## config.mk

```make
export PLATFORM = asap7
export DESIGN_NAME = count_seq_monitor
export DESIGN_NICKNAME = d
export VERILOG_FILES = /design/src/rtl/counter_pkg.sv /design/src/rtl/count_seq_monitor_sat_counter.sv /design/src/rtl/count_seq_monitor.sv
export SDC_FILE = /design/constraint.sdc
export NUM_CORES = 1
export LEC_CHECK = 0
export BUFFER_PORTS_ARGS = -buffer_cell BUFx2_ASAP7_75t_R
export CORE_ASPECT_RATIO = 0.5
export CORE_MARGIN = 1.2
export CORE_UTILIZATION = 55
export CORNER = BC
export DETAILED_ROUTE_END_ITERATION = 8
export PLACE_DENSITY = 0.86
export SYNTH_ARGS = -nofsm -noshare
export SYNTH_HDL_FRONTEND = slang
export SYNTH_SLANG_ARGS = --single-unit
```

## constraint.sdc

```tcl
# times in ps, capacitances in fF
create_clock -name clk -period 330 [get_ports clk]
set_clock_uncertainty 5 [all_clocks]
set_input_delay 33 -clock clk [delete_from_list [all_inputs] [get_ports clk]]
set_output_delay 33 -clock clk [all_outputs]
set_load 1 [all_outputs]
```

## src/rtl/counter_pkg.sv

```systemverilog
// Shared definitions for the mod-MOD counter and the monitors that consume it.
package counter_pkg;

  // Defaults for the upstream counter shape.
  localparam int MOD_DEF   = 5;
  localparam int CNT_W_DEF = 3;

  // Monitor states. IDLE is the all-zero encoding so reset lands there.
  typedef enum logic [1:0] {
    IDLE    = 2'd0,
    ACQUIRE = 2'd1,
    TRACK   = 2'd2
  } state_t;

  // Outcome of comparing a new count sample against the previous one.
  typedef enum logic [2:0] {
    CLS_NONE    = 3'd0,
    CLS_LEGAL   = 3'd1,
    CLS_WRAP    = 3'd2,
    CLS_RESTART = 3'd3,
    CLS_ERROR   = 3'd4
  } cls_t;

  // Successor of value in a mod-'mod' count. The wrap uses an explicit
  // compare against mod-1 rather than a modulo, so it behaves the same when
  // mod fills the whole counter width.
  function automatic logic [31:0] next_mod(input logic [31:0] value, input int mod);
    logic [31:0] last;
    last = 32'(mod - 1);
    if (value == last) begin
      return 32'd0;
    end
    return value + 32'd1;
  endfunction

endpackage

```

## src/rtl/count_seq_monitor_sat_counter.sv

```systemverilog
// Saturating up-counter with a synchronous clear that beats increment.
module sat_counter #(
  parameter int W = 8
) (
  input  logic         clk,
  input  logic         rst,
  input  logic         inc,
  input  logic         clr,
  output logic [W-1:0] q
);

  logic at_max;

  // All-ones marks saturation; the counter never rolls over to zero.
  always_comb begin
    at_max = &q;
  end

  // Reset and clear both zero the count; increment is ignored once saturated.
  always_ff @(posedge clk) begin
    if (!rst) begin
      q <= '0;
    end else if (clr) begin
      q <= '0;
    end else if (inc && !at_max) begin
      q <= q + W'(1);
    end
  end

endmodule

```

## src/rtl/count_seq_monitor.sv

```systemverilog
// Sequence monitor for the mod-MOD down-edge counter: acquires on the first
// zero, checks each following sample against the expected successor, and
// reports wraps, errors and lock status through registered outputs.
module count_seq_monitor
  import counter_pkg::*;
#(
  parameter int MOD    = MOD_DEF,
  parameter int CNT_W  = CNT_W_DEF,
  parameter int WRAP_W = 16,
  parameter int ERR_W  = 8,
  parameter int LOCK_N = 5
) (
  input  logic              clk,
  input  logic              rst,
  input  logic              en,
  input  logic              clr,
  input  logic [CNT_W-1:0]  count_in,
  output logic              wrap_pulse,
  output logic [WRAP_W-1:0] wrap_count,
  output logic              err_sticky,
  output logic [ERR_W-1:0]  err_count,
  output logic              locked
);

  // Run length only needs to reach LOCK_N, after which it holds.
  localparam int RUN_W = $clog2(LOCK_N + 1);

  localparam logic [RUN_W-1:0] LOCK_V = RUN_W'(LOCK_N);
  localparam logic [CNT_W-1:0] LAST_V = CNT_W'(MOD - 1);

  state_t           state;
  state_t           state_n;
  cls_t             cls;
  logic [CNT_W-1:0] prev_q;
  logic [CNT_W-1:0] prev_n;
  logic [CNT_W-1:0] exp_val;
  logic [RUN_W-1:0] run_q;
  logic [RUN_W-1:0] run_n;
  logic [RUN_W-1:0] run_inc;
  logic             wrap_evt;
  logic             err_evt;
  logic             locked_n;

  // Expected next sample and the saturated run length after one more legal step.
  always_comb begin
    exp_val = CNT_W'(next_mod(32'(prev_q), MOD));
    run_inc = (run_q >= LOCK_V) ? LOCK_V : run_q + RUN_W'(1);
  end

  // Classify the current sample; only meaningful while tracking and enabled.
  always_comb begin
    cls = CLS_NONE;
    if (state == TRACK && en) begin
      if (count_in == exp_val) begin
        cls = (prev_q == LAST_V) ? CLS_WRAP : CLS_LEGAL;
      end else if (count_in == '0) begin
        cls = CLS_RESTART;
      end else begin
        cls = CLS_ERROR;
      end
    end
  end

  // Next-state, tracking registers and event strobes.
  always_comb begin
    state_n  = state;
    prev_n   = prev_q;
    run_n    = run_q;
    wrap_evt = 1'b0;
    err_evt  = 1'b0;
    locked_n = 1'b0;

    unique case (state)
      IDLE: begin
        if (en) begin
          state_n = ACQUIRE;
        end
      end

      ACQUIRE: begin
        if (!en) begin
          state_n = IDLE;
        end else if (count_in == '0) begin
          state_n = TRACK;
          prev_n  = '0;
          run_n   = '0;
        end
      end

      TRACK: begin
        if (!en) begin
          state_n = IDLE;
        end else begin
          unique case (cls)
            CLS_LEGAL: begin
              prev_n = count_in;
              run_n  = run_inc;
            end
            CLS_WRAP: begin
              prev_n   = count_in;
              run_n    = run_inc;
              wrap_evt = 1'b1;
            end
            CLS_RESTART: begin
              prev_n = '0;
              run_n  = '0;
            end
            CLS_ERROR: begin
              run_n   = '0;
              err_evt = 1'b1;
              state_n = ACQUIRE;
            end
            default: begin
              state_n = state;
            end
          endcase
        end
      end

      default: begin
        state_n = IDLE;
      end
    endcase

    locked_n = (state_n == TRACK) && (run_n >= LOCK_V);
  end

  // FSM state and tracking registers.
  always_ff @(posedge clk) begin
    if (!rst) begin
      state  <= IDLE;
      prev_q <= '0;
      run_q  <= '0;
    end else begin
      state  <= state_n;
      prev_q <= prev_n;
      run_q  <= run_n;
    end
  end

  // Registered wrap strobe and lock flag; clear leaves both alone.
  always_ff @(posedge clk) begin
    if (!rst) begin
      wrap_pulse <= 1'b0;
      locked     <= 1'b0;
    end else begin
      wrap_pulse <= wrap_evt;
      locked     <= locked_n;
    end
  end

  // Sticky error flag; a same-cycle clear wins over a new error.
  always_ff @(posedge clk) begin
    if (!rst) begin
      err_sticky <= 1'b0;
    end else if (clr) begin
      err_sticky <= 1'b0;
    end else if (err_evt) begin
      err_sticky <= 1'b1;
    end
  end

  sat_counter #(.W(WRAP_W)) u_wrap_cnt (
    .clk (clk),
    .rst (rst),
    .inc (wrap_evt),
    .clr (clr),
    .q   (wrap_count)
  );

  sat_counter #(.W(ERR_W)) u_err_cnt (
    .clk (clk),
    .rst (rst),
    .inc (err_evt),
    .clr (clr),
    .q   (err_count)
  );

endmodule

```

* After elaboration in Yosys (flattened, before gate mapping)
Index checks and enable logic that the tools add are counted.
** Word-level totals
- Bits in writable memories :: 0
- Output and inout port bits :: 27
- Register bits :: 35
- ROM bits :: 0
- Latch bits :: 0
- Word-level logic and storage cells :: 73
- Input bits :: 7
- Memories :: 0
** Cells by class
- Bitwise operators :: 1
- Div/mod/pow operators :: 0
- Add/sub/neg operators :: 4
- Muxes and demuxes :: 30
- Shifts and indexed selects :: 0
- Equal/unequal tests :: 13
- Reduce and logical (&&, ||, !) cells :: 15
- $mul :: 0
- Magnitude comparators :: 2
** Operators by type and width (count)
- $mux 3 :: 12
- $pmux 3 s2 :: 4
- $add 16x1->16 const B :: 1
- $reduce_and 16->1 :: 1
- $mux 2 :: 6
- $add 8x1->8 const B :: 1
- $reduce_and 8->1 :: 1
- $mux 1 :: 7
- $add 3x1->3 const B :: 2
- $eq 3x2->1 const B :: 2
- $eq 3x3->1 const B :: 2
- $ge 3x3->1 const B :: 2
- $ne 2x2->1 const B :: 3
- $pmux 2 s3 :: 1
- $reduce_or 2->1 :: 3
- $reduce_and 5->1 :: 1
- $eq 2x2->1 const B :: 2
- $logic_and 1x1->1 :: 4
- $eq 3x1->1 const B :: 1
- $eq 3x3->1 :: 1
- $logic_not 3->1 :: 1
- $ne 3x2->1 const B :: 1
- $eq 2x1->1 const B :: 1
- $logic_not 1->1 :: 2
- other kinds (3) :: 3

* Logic depth before layout (Yosys ltp)
Gate-level depths: netlist of run 1.
- Word-level depth :: 13
- Mapped depth :: 8

* By module
Synthesis of run 1 repeated with hierarchy kept, for this count alone.
** Unflattened totals
- Cells, all modules :: 238
- Area, all modules :: 29.612 sq um
** Modules (own cells, without submodules)
- sat_counter (u_wrap_cnt) :: area each 12.174 sq um, seq. area each 4.666 sq um, instances 1, cells an instance 95
- count_seq_monitor :: area each 11.577 sq um, seq. area each 3.208 sq um, instances 1, cells an instance 94
- sat_counter (u_err_cnt) :: area each 5.861 sq um, seq. area each 2.333 sq um, instances 1, cells an instance 49

* Worst setup path after synthesis of run 1
Ideal clock, no wire load.
- Path type :: reg-to-reg
- From :: register u_wrap_cnt.q[7]
- To :: register u_wrap_cnt.q[0]
- Arrival :: 204.4 ps
- Stages on the path, launching flop included :: 8
- Path slack :: 105.5 ps
- Data required time :: 309.9 ps
- Period minus slack after synthesis :: 224.5 ps
- Cells stage by stage :: DFFHQNx1 OR5x1 OR5x2 NOR2x2 BUFx6f OR3x1 OA21x2 OA21x2
** Between the ends
- Longest elaborated chain between the ends :: 3
** Ends and longest elaborated chain
- start: declaration :: RTL line count_seq_monitor_sat_counter.sv:9 : output logic [W-1:0] q
- start signal: assignment :: RTL line count_seq_monitor_sat_counter.sv:26 : q <= q + W'(1);
- $reduce_and 16->1 :: RTL line count_seq_monitor_sat_counter.sv:16 : at_max = &q;
- $logic_not 1->1 :: RTL line count_seq_monitor_sat_counter.sv:25 : end else if (inc && !at_max) begin
- $logic_and 1x1->1 :: RTL line count_seq_monitor_sat_counter.sv:25
Every way passes these cells.
A chain may end at the register's enable or synchronous reset.

* Final worst setup path of run 1
- From :: register prev_q[1]
- To :: register u_wrap_cnt.q[7]
** Between the ends
- Longest elaborated chain between the ends :: 11
- Elaborated cells between the ends (all ways) :: 13
** Ends and longest elaborated chain
- start: declaration :: RTL line count_seq_monitor.sv:34 : logic [CNT_W-1:0] prev_q;
- start signal: assignment :: RTL line count_seq_monitor.sv:136 : prev_q <= prev_n;
- branches (longest 4 deep; another with $add 3x1->3)
- $mux 3 * :: RTL line count_seq_monitor.sv:54 : if (count_in == exp_val) begin
- $mux 3 * :: RTL line count_seq_monitor.sv:53 : if (state == TRACK && en) begin
- $eq 3x2->1 * :: RTL line count_seq_monitor.sv:94 : unique case (cls)
- $mux 1 * :: RTL line count_seq_monitor.sv:94
- $mux 1 * :: RTL line count_seq_monitor.sv:91 : if (!en) begin
- $mux 1 * :: RTL line count_seq_monitor.sv:73 : unique case (state)
- $logic_and 1x1->1 * :: RTL line count_seq_monitor_sat_counter.sv:25
Mark *: on every way between the ends.

==> results.yml, run 1 <==
place:
  hpwlAfterDp_um: 439
  portBuffers: 33
  gp_congestion: 0.530
  place_inst: 316
timing:
  slew_headroom: 0.717
  rsz0062_at_grt: "false"
  worst_pin_slew_ps: 90.4
  period_share: 0.806
  finalSetupTns_ps: 0
  drv_slew: 0
  max_clock_freq_mhz: 3760
  final-hold-violation-count: 0
  layout_min_cycle_time_ps: 266
  setup_viol: 0
  holdWs_ps: 3.17
setup_path:
  crit_path_end_kind: "flip-flop"
  worstPathMaxFanout: 16
  path_class: "flip-flop to flip-flop"
  required_ps: 364
  worst-endpoint-arrival_ps: 301
  start_kind: "flip-flop"
die:
  core-area_um2: 54.0
  num_rows: 19
  die_area_um2: 100
  io_pins: 34
  dieHeight_um: 7.71
  fp.dieW_um: 13.0
  start_util: 0.574
cts:
  numCtsBuffers: 5
  path_clk_slew_ps: 26
  clk_latency_ps: 39
  cts-hold-fix-buffers: 0
  cts_tree: "done"
  cts_max_path_buffers: 2
  htreeDepth: 2
  cts_sinks: 35
  cts.repair.resized: 0
  cts_setup_buffers: 0
  root_buffer: "BUFx2"
synth:
  ys_seq_area_frac: 0.329
  synth_top_area_cell: "DFFHQNx1"
  ys_types: 34
  syn_area_um2: 31.0
  synth_nets: 268
  yosys-top-cells-area: "DFFHQNx1, AND3x1, INVx1, AO21x1, OR5x1"
  syn_inst: 261
  synth_area_per_cell_um2: 0.119
  yosysWarnings: 1
  yosysTopAreaCellShare: 0.329
  ys_ff_latch: 35
power:
  clockPowerShare: 0.382
  internal_power_w: 0.000214
  p_per_area_nw_per_um2: 8340
  combPwrFrac: 0.055
  pwr-share-seq: 0.563
  peakVddDrop_uv: 4030
  leakagePower_nw: 21.2
  p_sw_w: 0.0000687
  p_sw_frac: 0.243
worst_hold_path:
  hold_path_class: "input pin to flip-flop"
finish:
  num_antenna_cells: 0
  fin_cells: 324
  areaGrowthSynthToFinish_pct: 9.50
  layout-drive-gt1-share: 0.273
  finalNetCount: 292
drt:
  wl_um: 585
  viasPerCell: 7.61
  drt_iter0_drc: 78
  drc: 0
  antenna_left: 0
  drt_pre_antenna_iters: 4
  vias: 2467
  routedWlPerCell_um: 1.81
grt:
  grt.overflow.total: 0
  track_usage: 0.0734
  grt_pass1_vias: 2310
  grt_pass1_wl_um: 984
  grt_max_degree: 20
run_status:
  outcome: "complete, no violations"
job:
  drv_cap: 0
## worst max-delay path, cell delays in order (launching register included)
cell and delay (ps):
DFFHQNx1 64, INVx1 23, OR4x1 30, AO21x1 19
AO221x1 54, OR5x1 43, OA211x2 27
## cell usage in the layout, fill, tap and decap left out, types with 3 or more instances in the layout
master / instances
INVx1: 41
BUFx2: 38
DFFHQNx1: 35
AND3x1: 24
AO21x1: 18
OR3x1: 12
OR5x1: 11
NAND2x1: 11
NOR2x1: 9
OA211x2: 9
AND4x1: 7
AND2x2: 7
OAI21x1: 7
AOI21x1: 7
OA21x2: 7
OR4x1: 6
AO32x1: 6
AND5x1: 5
XOR2x2: 4
NOR3x1: 3
OR2x2: 3
AOI211x1: 3
## cell type report
| class | instances | area [µm²] |
|---|---|---|
| fill | 289 | 20.1 |
| tap | 38 | 1.11 |
| sequential | 35 | 10.2 |
| inverter | 42 | 1.85 |
| timing repair buffer | 34 | 2.49 |
| clock buffer | 7 | 0.714 |
| clock inverter | 1 | 0.0729 |
| multi-input combinational | 167 | 17.5 |
## power groups by stage
| stage | sequential [W] | combinational [W] | clock (W) |
|---|---|---|---|
| 4_1_cts | 0.000159 | 0.0000156 | 0.000109 |
| 3_3_place_gp | 0.000166 | 0.0000153 | 0 |
| 5_1_grt | 0.000160 | 0.0000165 | 0.000113 |
| 2_1_floorplan | 0.000166 | 0.0000129 | 0 |
| 3_5_place_dp | 0.000166 | 0.0000156 | 0 |
| 6_report | 0.000159 | 0.0000156 | 0.000108 |
## cells by family after synthesis
family / synth area share
simple gates: 0.322
compound gates: 0.222
buf+inv: 0.106
flops: 0.329
xor+xnor: 0.0207
## path summary, 6_finish.rpt
check,slack [ps],endpoint,depth (start not counted),start
hold reg to reg,39,u_wrap_cnt.q[15],1,u_wrap_cnt.q[15]
hold / removal,3,state[0],2,en
setup reg to reg,64,u_wrap_cnt.q[7],6,prev_q[1]
setup / recovery,64,u_wrap_cnt.q[7],6,prev_q[1]
## flip-flops by register name, summed over array words and instances, names as in the netlist
| register | flops |
|---|---|
| state | 2 |
| run_q | 3 |
| locked | 1 |
| u_err_cnt.q | 8 |
| wrap_pulse | 1 |
| prev_q | 3 |
| err_sticky | 1 |
| u_wrap_cnt.q | 16 |
## metrics by stage
| stage | utilization | setup slack (ps) | cell area, µm² | total power (W) |
|---|---|---|---|---|
| CTS | 0.629 | 65.9 | 34.0 | 0.000283 |
| finish | 0.629 | 63.9 | 34.0 | 0.000283 |
| detailed placement | 0.614 | 62.5 | 33.2 | 0.000182 |
| global route | 0.629 | 57.3 | 34.0 | 0.000289 |
| floorplan | - | 106 | 31.0 | 0.000179 |
| global placement | 0.614 | 66.8 | 33.2 | 0.000181 |
## metal layers
metal	routed length, µm	vias to the layer above	GRT usage
M7	0	-	0
M6	1	0	0
M5	20	4	0.0201
M4	52	36	0.0268
M3	304	145	0.160
M2	206	1303	0.148
M1	-	979	-
## Yosys cell counts, drive strengths merged
library cell / n
AND2: 7
AND3: 24
AND4: 7
AND5: 5
AO21: 19
AO221: 1
AO31: 1
AO32: 6
AOI21: 7
AOI211: 3
AOI221: 1
BUF: 17
DFFHQN: 35
INV: 42
NAND2: 11
NAND3: 1
NOR2: 10
NOR3: 3
OA21: 7
OA211: 9
OAI21: 7
OR2: 3
OR3: 13
OR4: 6
OR5: 12
XOR2: 4
Note: power is estimated with default switching activity, not from simulation.
==> run 2: changes to the inputs <==
--- a/config.mk
+++ b/config.mk
@@ -8,7 +8,7 @@
 export BUFFER_PORTS_ARGS = -buffer_cell BUFx2_ASAP7_75t_R
 export CORE_ASPECT_RATIO = 0.5
 export CORE_MARGIN = 1.2
-export CORE_UTILIZATION = 55
+export CORE_UTILIZATION = 52
 export CORNER = BC
 export DETAILED_ROUTE_END_ITERATION = 8
 export PLACE_DENSITY = 0.86
==> constraint.sdc (replaced) <==
# times in ps, capacitances in fF
create_clock -name clk -period 220 [get_ports clk]
set_clock_uncertainty 5 [all_clocks]
set_input_delay 22 -clock clk [delete_from_list [all_inputs] [get_ports clk]]
set_output_delay 22 -clock clk [all_outputs]
set_load 1 [all_outputs]
==> results.yml, run 2 (synthesis results as in run 1) <==
power:
  peakVddDrop_uv: 7260
  p_per_area_nw_per_um2: 13200
  leakagePower_nw: 27.5
die:
  start_util: 0.557
  die_area_um2: 105
  fp.dieW_um: 13.3
  dieHeight_um: 7.86
  core-area_um2: 55.7
  num_rows: 19
  io_pins: 34
drt:
  dr_wl_m3_um: 327
  vias: 2716
  wl_um: 669
  routedWlPerCell_um: 1.84
  drt_iter0_drc: 104
  viasPerCell: 7.48
  drc: 0
  dr_wl_m4_um: 65
  drt_pre_antenna_iters: 4
  antenna_left: 0
  drt-m2-wl_um: 249
place:
  gp_congestion: 0.588
  place_inst: 345
  hpwlAfterDp_um: 488
  placed_area_um2: 35.9
  post-place-ws_ps: -7.65
  portBuffers: 33
finish:
  multi_input_comb_area_um2: 17.7
  finalNetCount: 331
  reg.largest.list: "u_wrap_cnt.q: 16 flops, u_err_cnt.q: 8 flops"
  layout_commonest_cell: "INVx1"
  fin_cells: 363
  largest-register: "u_wrap_cnt.q"
  final.fill_count: 273
  largest_reg_flops: 16
  layout-drive-gt1-share: 0.372
  layout_common_cells: "INVx1, BUFx2, DFFHQNx1, BUFx3, AND3x1"
  areaGrowthSynthToFinish_pct: 23.2
  seqCellArea_um2: 10.2
  num_antenna_cells: 0
  design_area_um2: 38.2
grt:
  grt_pass1_vias: 2467
  grt.overflow.total: 0
  grt_pass1_wl_mm: 1.07
  grt_max_degree: 20
  track_usage: 0.0755
timing:
  worst_pin_slew_ps: 69.5
  setup_ws_ps: 1.59
  layout_min_cycle_time_ps: 218
  finalSetupTns_ps: 0
  drv_slew: 0
  slew_headroom: 0.783
  rsz0062_at_grt: "true"
  period_share: 0.993
  final-hold-violation-count: 1
  holdWs_ps: -0.0575
  max_clock_freq_mhz: 4580
  setup_viol: 0
cts:
  path_clk_slew_ps: 19
  clk_latency_ps: 42
  cts_tree: "done"
  numCtsBuffers: 5
  root_buffer: "BUFx4"
  htreeDepth: 2
  cts_max_path_buffers: 2
  cts_sinks: 35
setup_path:
  slowest_stage: "OR5x2"
  slowest_delay_ps: 46
  crit_family: "simple AND/OR/NAND/NOR gates"
  path_cells: "OR5x1 -> OR5x2 -> NOR2x2 -> BUFx4f -> OR4x1 -> OAI21x1 -> AOI21x1"
  worst-endpoint-arrival_ps: 243
  required_ps: 244
  path_class: "flip-flop to flip-flop"
  crit_buf_inv: 1
  start_kind: "flip-flop"
  crit_path_end_kind: "flip-flop"
  worstPathMaxFanout: 7
run_status:
  violations: "hold timing"
  outcome: "finished with violations"
worst_hold_path:
  hold_path_class: "input pin to flip-flop"
job:
  drv_cap: 0
run 2: cell type report:
type | count | share of cell area
multi-input combinational | 168 | 0.463
sequential | 35 | 0.268
timing repair buffer | 72 | 0.160
inverter | 42 | 0.0485
clock buffer | 8 | 0.0328
tap | 38 | 0.0290
run 2: through the flow:
step	power, W	util
4_1_cts	0.000505	0.678
3_3_place_gp	0.000274	0.645
5_1_grt	0.000513	0.686
2_1_floorplan	0.000268	-
3_5_place_dp	0.000274	0.645
6_report	0.000505	0.686
run 2: path summary, 6_finish.rpt:
kind | from | end | slack (ps) | cells past startpoint
hold reg to reg | u_wrap_cnt.q[15] | u_wrap_cnt.q[15] | 38 | 1
hold / removal | rst | wrap_pulse | -0.06 | 2
setup / recovery | u_wrap_cnt.q[1] | u_wrap_cnt.q[11] | 2 | 7
setup reg to reg | u_wrap_cnt.q[1] | u_wrap_cnt.q[11] | 2 | 7
run 2: what timing repair did:
| item | 4_1_cts | 5_1_grt |
|---|---|---|
| resized for setup | 2 | 6 |
| hold endpoints to repair | 5 | 0 |
| pin swaps | 2 | 6 |
| setup buffers | 4 | 2 |
| gates cloned | 0 | 1 |
| setup endpoints to repair | 9 | 13 |
| hold buffers | 3 | 0 |
run 2: power by group:
group          switching, W  internal, W
logic             0.0000158    0.0000113
clock network     0.0000873     0.000151
registers       0.000000811     0.000239
run 2: metal layers:
layer,share of wire,GRT usage,vias up
M6,0,0,0
M1,-,-,1060
M4,0.097,0.0184,30
M2,0.37,0.159,1431
M3,0.49,0.166,195
M5,0.039,0.0221,0
M7,0,0,-
run 2: worst register-to-register path: cells and delay by family (launching register included):
kind | cells | stage delay, ps
AND/OR/NAND/NOR | 4 | 122
flip-flops | 1 | 40
buffers and inverters | 1 | 20
AO/OA/AOI/OAI | 2 | 18
==> run 3: changes to the inputs <==
--- a/config.mk
+++ b/config.mk
@@ -8,7 +8,7 @@
 export BUFFER_PORTS_ARGS = -buffer_cell BUFx2_ASAP7_75t_R
 export CORE_ASPECT_RATIO = 0.5
 export CORE_MARGIN = 1.2
-export CORE_UTILIZATION = 52
+export CORE_UTILIZATION = 55
 export CORNER = BC
 export DETAILED_ROUTE_END_ITERATION = 8
 export PLACE_DENSITY = 0.86
==> constraint.sdc (replaced) <==
# times in ps, capacitances in fF
create_clock -name clk -period 260 [get_ports clk]
set_clock_uncertainty 5 [all_clocks]
set_input_delay 26 -clock clk [delete_from_list [all_inputs] [get_ports clk]]
set_output_delay 26 -clock clk [all_outputs]
set_load 1 [all_outputs]
==> results.yml, run 3 (synthesis results as in run 1) <==
power:
  leakagePower_nw: 22.8
  p_per_area_nw_per_um2: 13000
  peakVddDrop_uv: 7460
timing:
  setup_viol: 0
  period_share: 0.943
  max_clock_freq_mhz: 4080
  setup_ws_ps: 14.8
  holdWs_ps: 1.91
  slew_headroom: 0.792
  final-hold-violation-count: 0
  drv_slew: 0
  rsz0062_at_grt: "false"
  worst_pin_slew_ps: 66.6
  finalSetupTns_ps: 0
  layout_min_cycle_time_ps: 245
finish:
  areaGrowthSynthToFinish_pct: 13.6
  largest_reg_flops: 16
  reg.largest.list: "u_wrap_cnt.q: 16 flops, u_err_cnt.q: 8 flops"
  layout_common_cells: "INVx1, BUFx2, DFFHQNx1, AND3x1, AO21x1"
  largest-register: "u_wrap_cnt.q"
  layout_commonest_cell: "INVx1"
  layout-drive-gt1-share: 0.290
  finalNetCount: 299
  num_antenna_cells: 0
drt:
  wl_um: 596
  vias: 2521
  antenna_left: 0
  drt_iter0_drc: 96
  drc: 0
  viasPerCell: 7.62
  routedWlPerCell_um: 1.80
  drt_pre_antenna_iters: 3
die:
  core-area_um2: 54.0
  die_area_um2: 100
  io_pins: 34
  fp.dieW_um: 13.0
  start_util: 0.574
  dieHeight_um: 7.71
  num_rows: 19
worst_hold_path:
  hold_path_class: "input pin to flip-flop"
setup_path:
  required_ps: 282
  worstPathMaxFanout: 9
  slowest_delay_ps: 60
  path_cells: "INVx2 -> AND5x1 -> NOR2x1 -> AO221x1 -> BUFx3 -> OR3x1 -> AOI211x1"
  crit_family: "simple AND/OR/NAND/NOR gates"
  crit_path_end_kind: "flip-flop"
  crit_buf_inv: 2
  start_kind: "flip-flop"
  slowest_stage: "DFFHQNx1"
  path_class: "flip-flop to flip-flop"
  worst-endpoint-arrival_ps: 267
cts:
  cts_tree: "done"
  cts.repair.resized: 0
  cts_sinks: 35
  path_clk_slew_ps: 29
  numCtsBuffers: 5
  cts_max_path_buffers: 2
  root_buffer: "BUFx2"
  cts-hold-fix-buffers: 1
  htreeDepth: 2
  clk_latency_ps: 40
  cts_setup_buffers: 0
grt:
  track_usage: 0.0746
  grt_max_degree: 19
  grt_pass1_wl_um: 994
  grt.overflow.total: 0
  grt_pass1_vias: 2310
place:
  gp_congestion: 0.557
  post-place-ws_ps: 23.5
  portBuffers: 33
  hpwlAfterDp_um: 443
run_status:
  outcome: "complete, no violations"
job:
  drv_cap: 0
[run 3: where the power goes]
| group | switching, W | internal [W] | total, W |
|---|---|---|---|
| clock network | 0.0000804 | 0.000154 | 0.000235 |
| registers | 0.000000674 | 0.000202 | 0.000202 |
| logic | 0.0000126 | 0.00000799 | 0.0000206 |
| total | 0.0000937 | 0.000364 | 0.000458 |
[run 3: metrics by stage]
stage	instances	utilization	cell area [µm²]	power [W]
2_1_floorplan	261	-	31.0	0.000227
3_3_place_gp	322	0.624	33.7	0.000230
3_5_place_dp	322	0.624	33.7	0.000231
4_1_cts	331	0.652	35.2	0.000457
5_1_grt	331	0.652	35.2	0.000466
6_report	331	0.652	35.2	0.000458
[run 3: path summary, 6_finish.rpt]
| check | from | to | slack [ps] | cells past startpoint |
|---|---|---|---|---|
| setup / recovery | prev_q[2] | u_wrap_cnt.q[13] | 15 | 7 |
| hold / removal | count_in[0] | prev_q[0] | 2 | 2 |
| setup reg to reg | prev_q[2] | u_wrap_cnt.q[13] | 15 | 7 |
| hold reg to reg | u_wrap_cnt.q[15] | u_wrap_cnt.q[15] | 38 | 1 |
[run 3: final cells by class]
cell class | instances | area (µm²)
Multi-Input combinational cell | 167 | 17.5
Timing Repair Buffer | 41 | 3.09
Fill cell | 284 | 18.8
Tap cell | 38 | 1.11
Sequential cell | 35 | 10.2
Inverter | 42 | 1.85
Clock buffer | 8 | 1.47
[run 3: per-layer routing]
layer  vias to the layer above  routed length (µm)  global-route usage  share of wire
M5                           0                  24              0.0265          0.040
M6                           0                   0                   0              0
M4                          29                  62              0.0216           0.10
M1                         993                   -                   -              -
M3                         179                 294               0.147           0.49
M7                           -                   0                   0              0
M2                        1320                 214               0.167           0.36
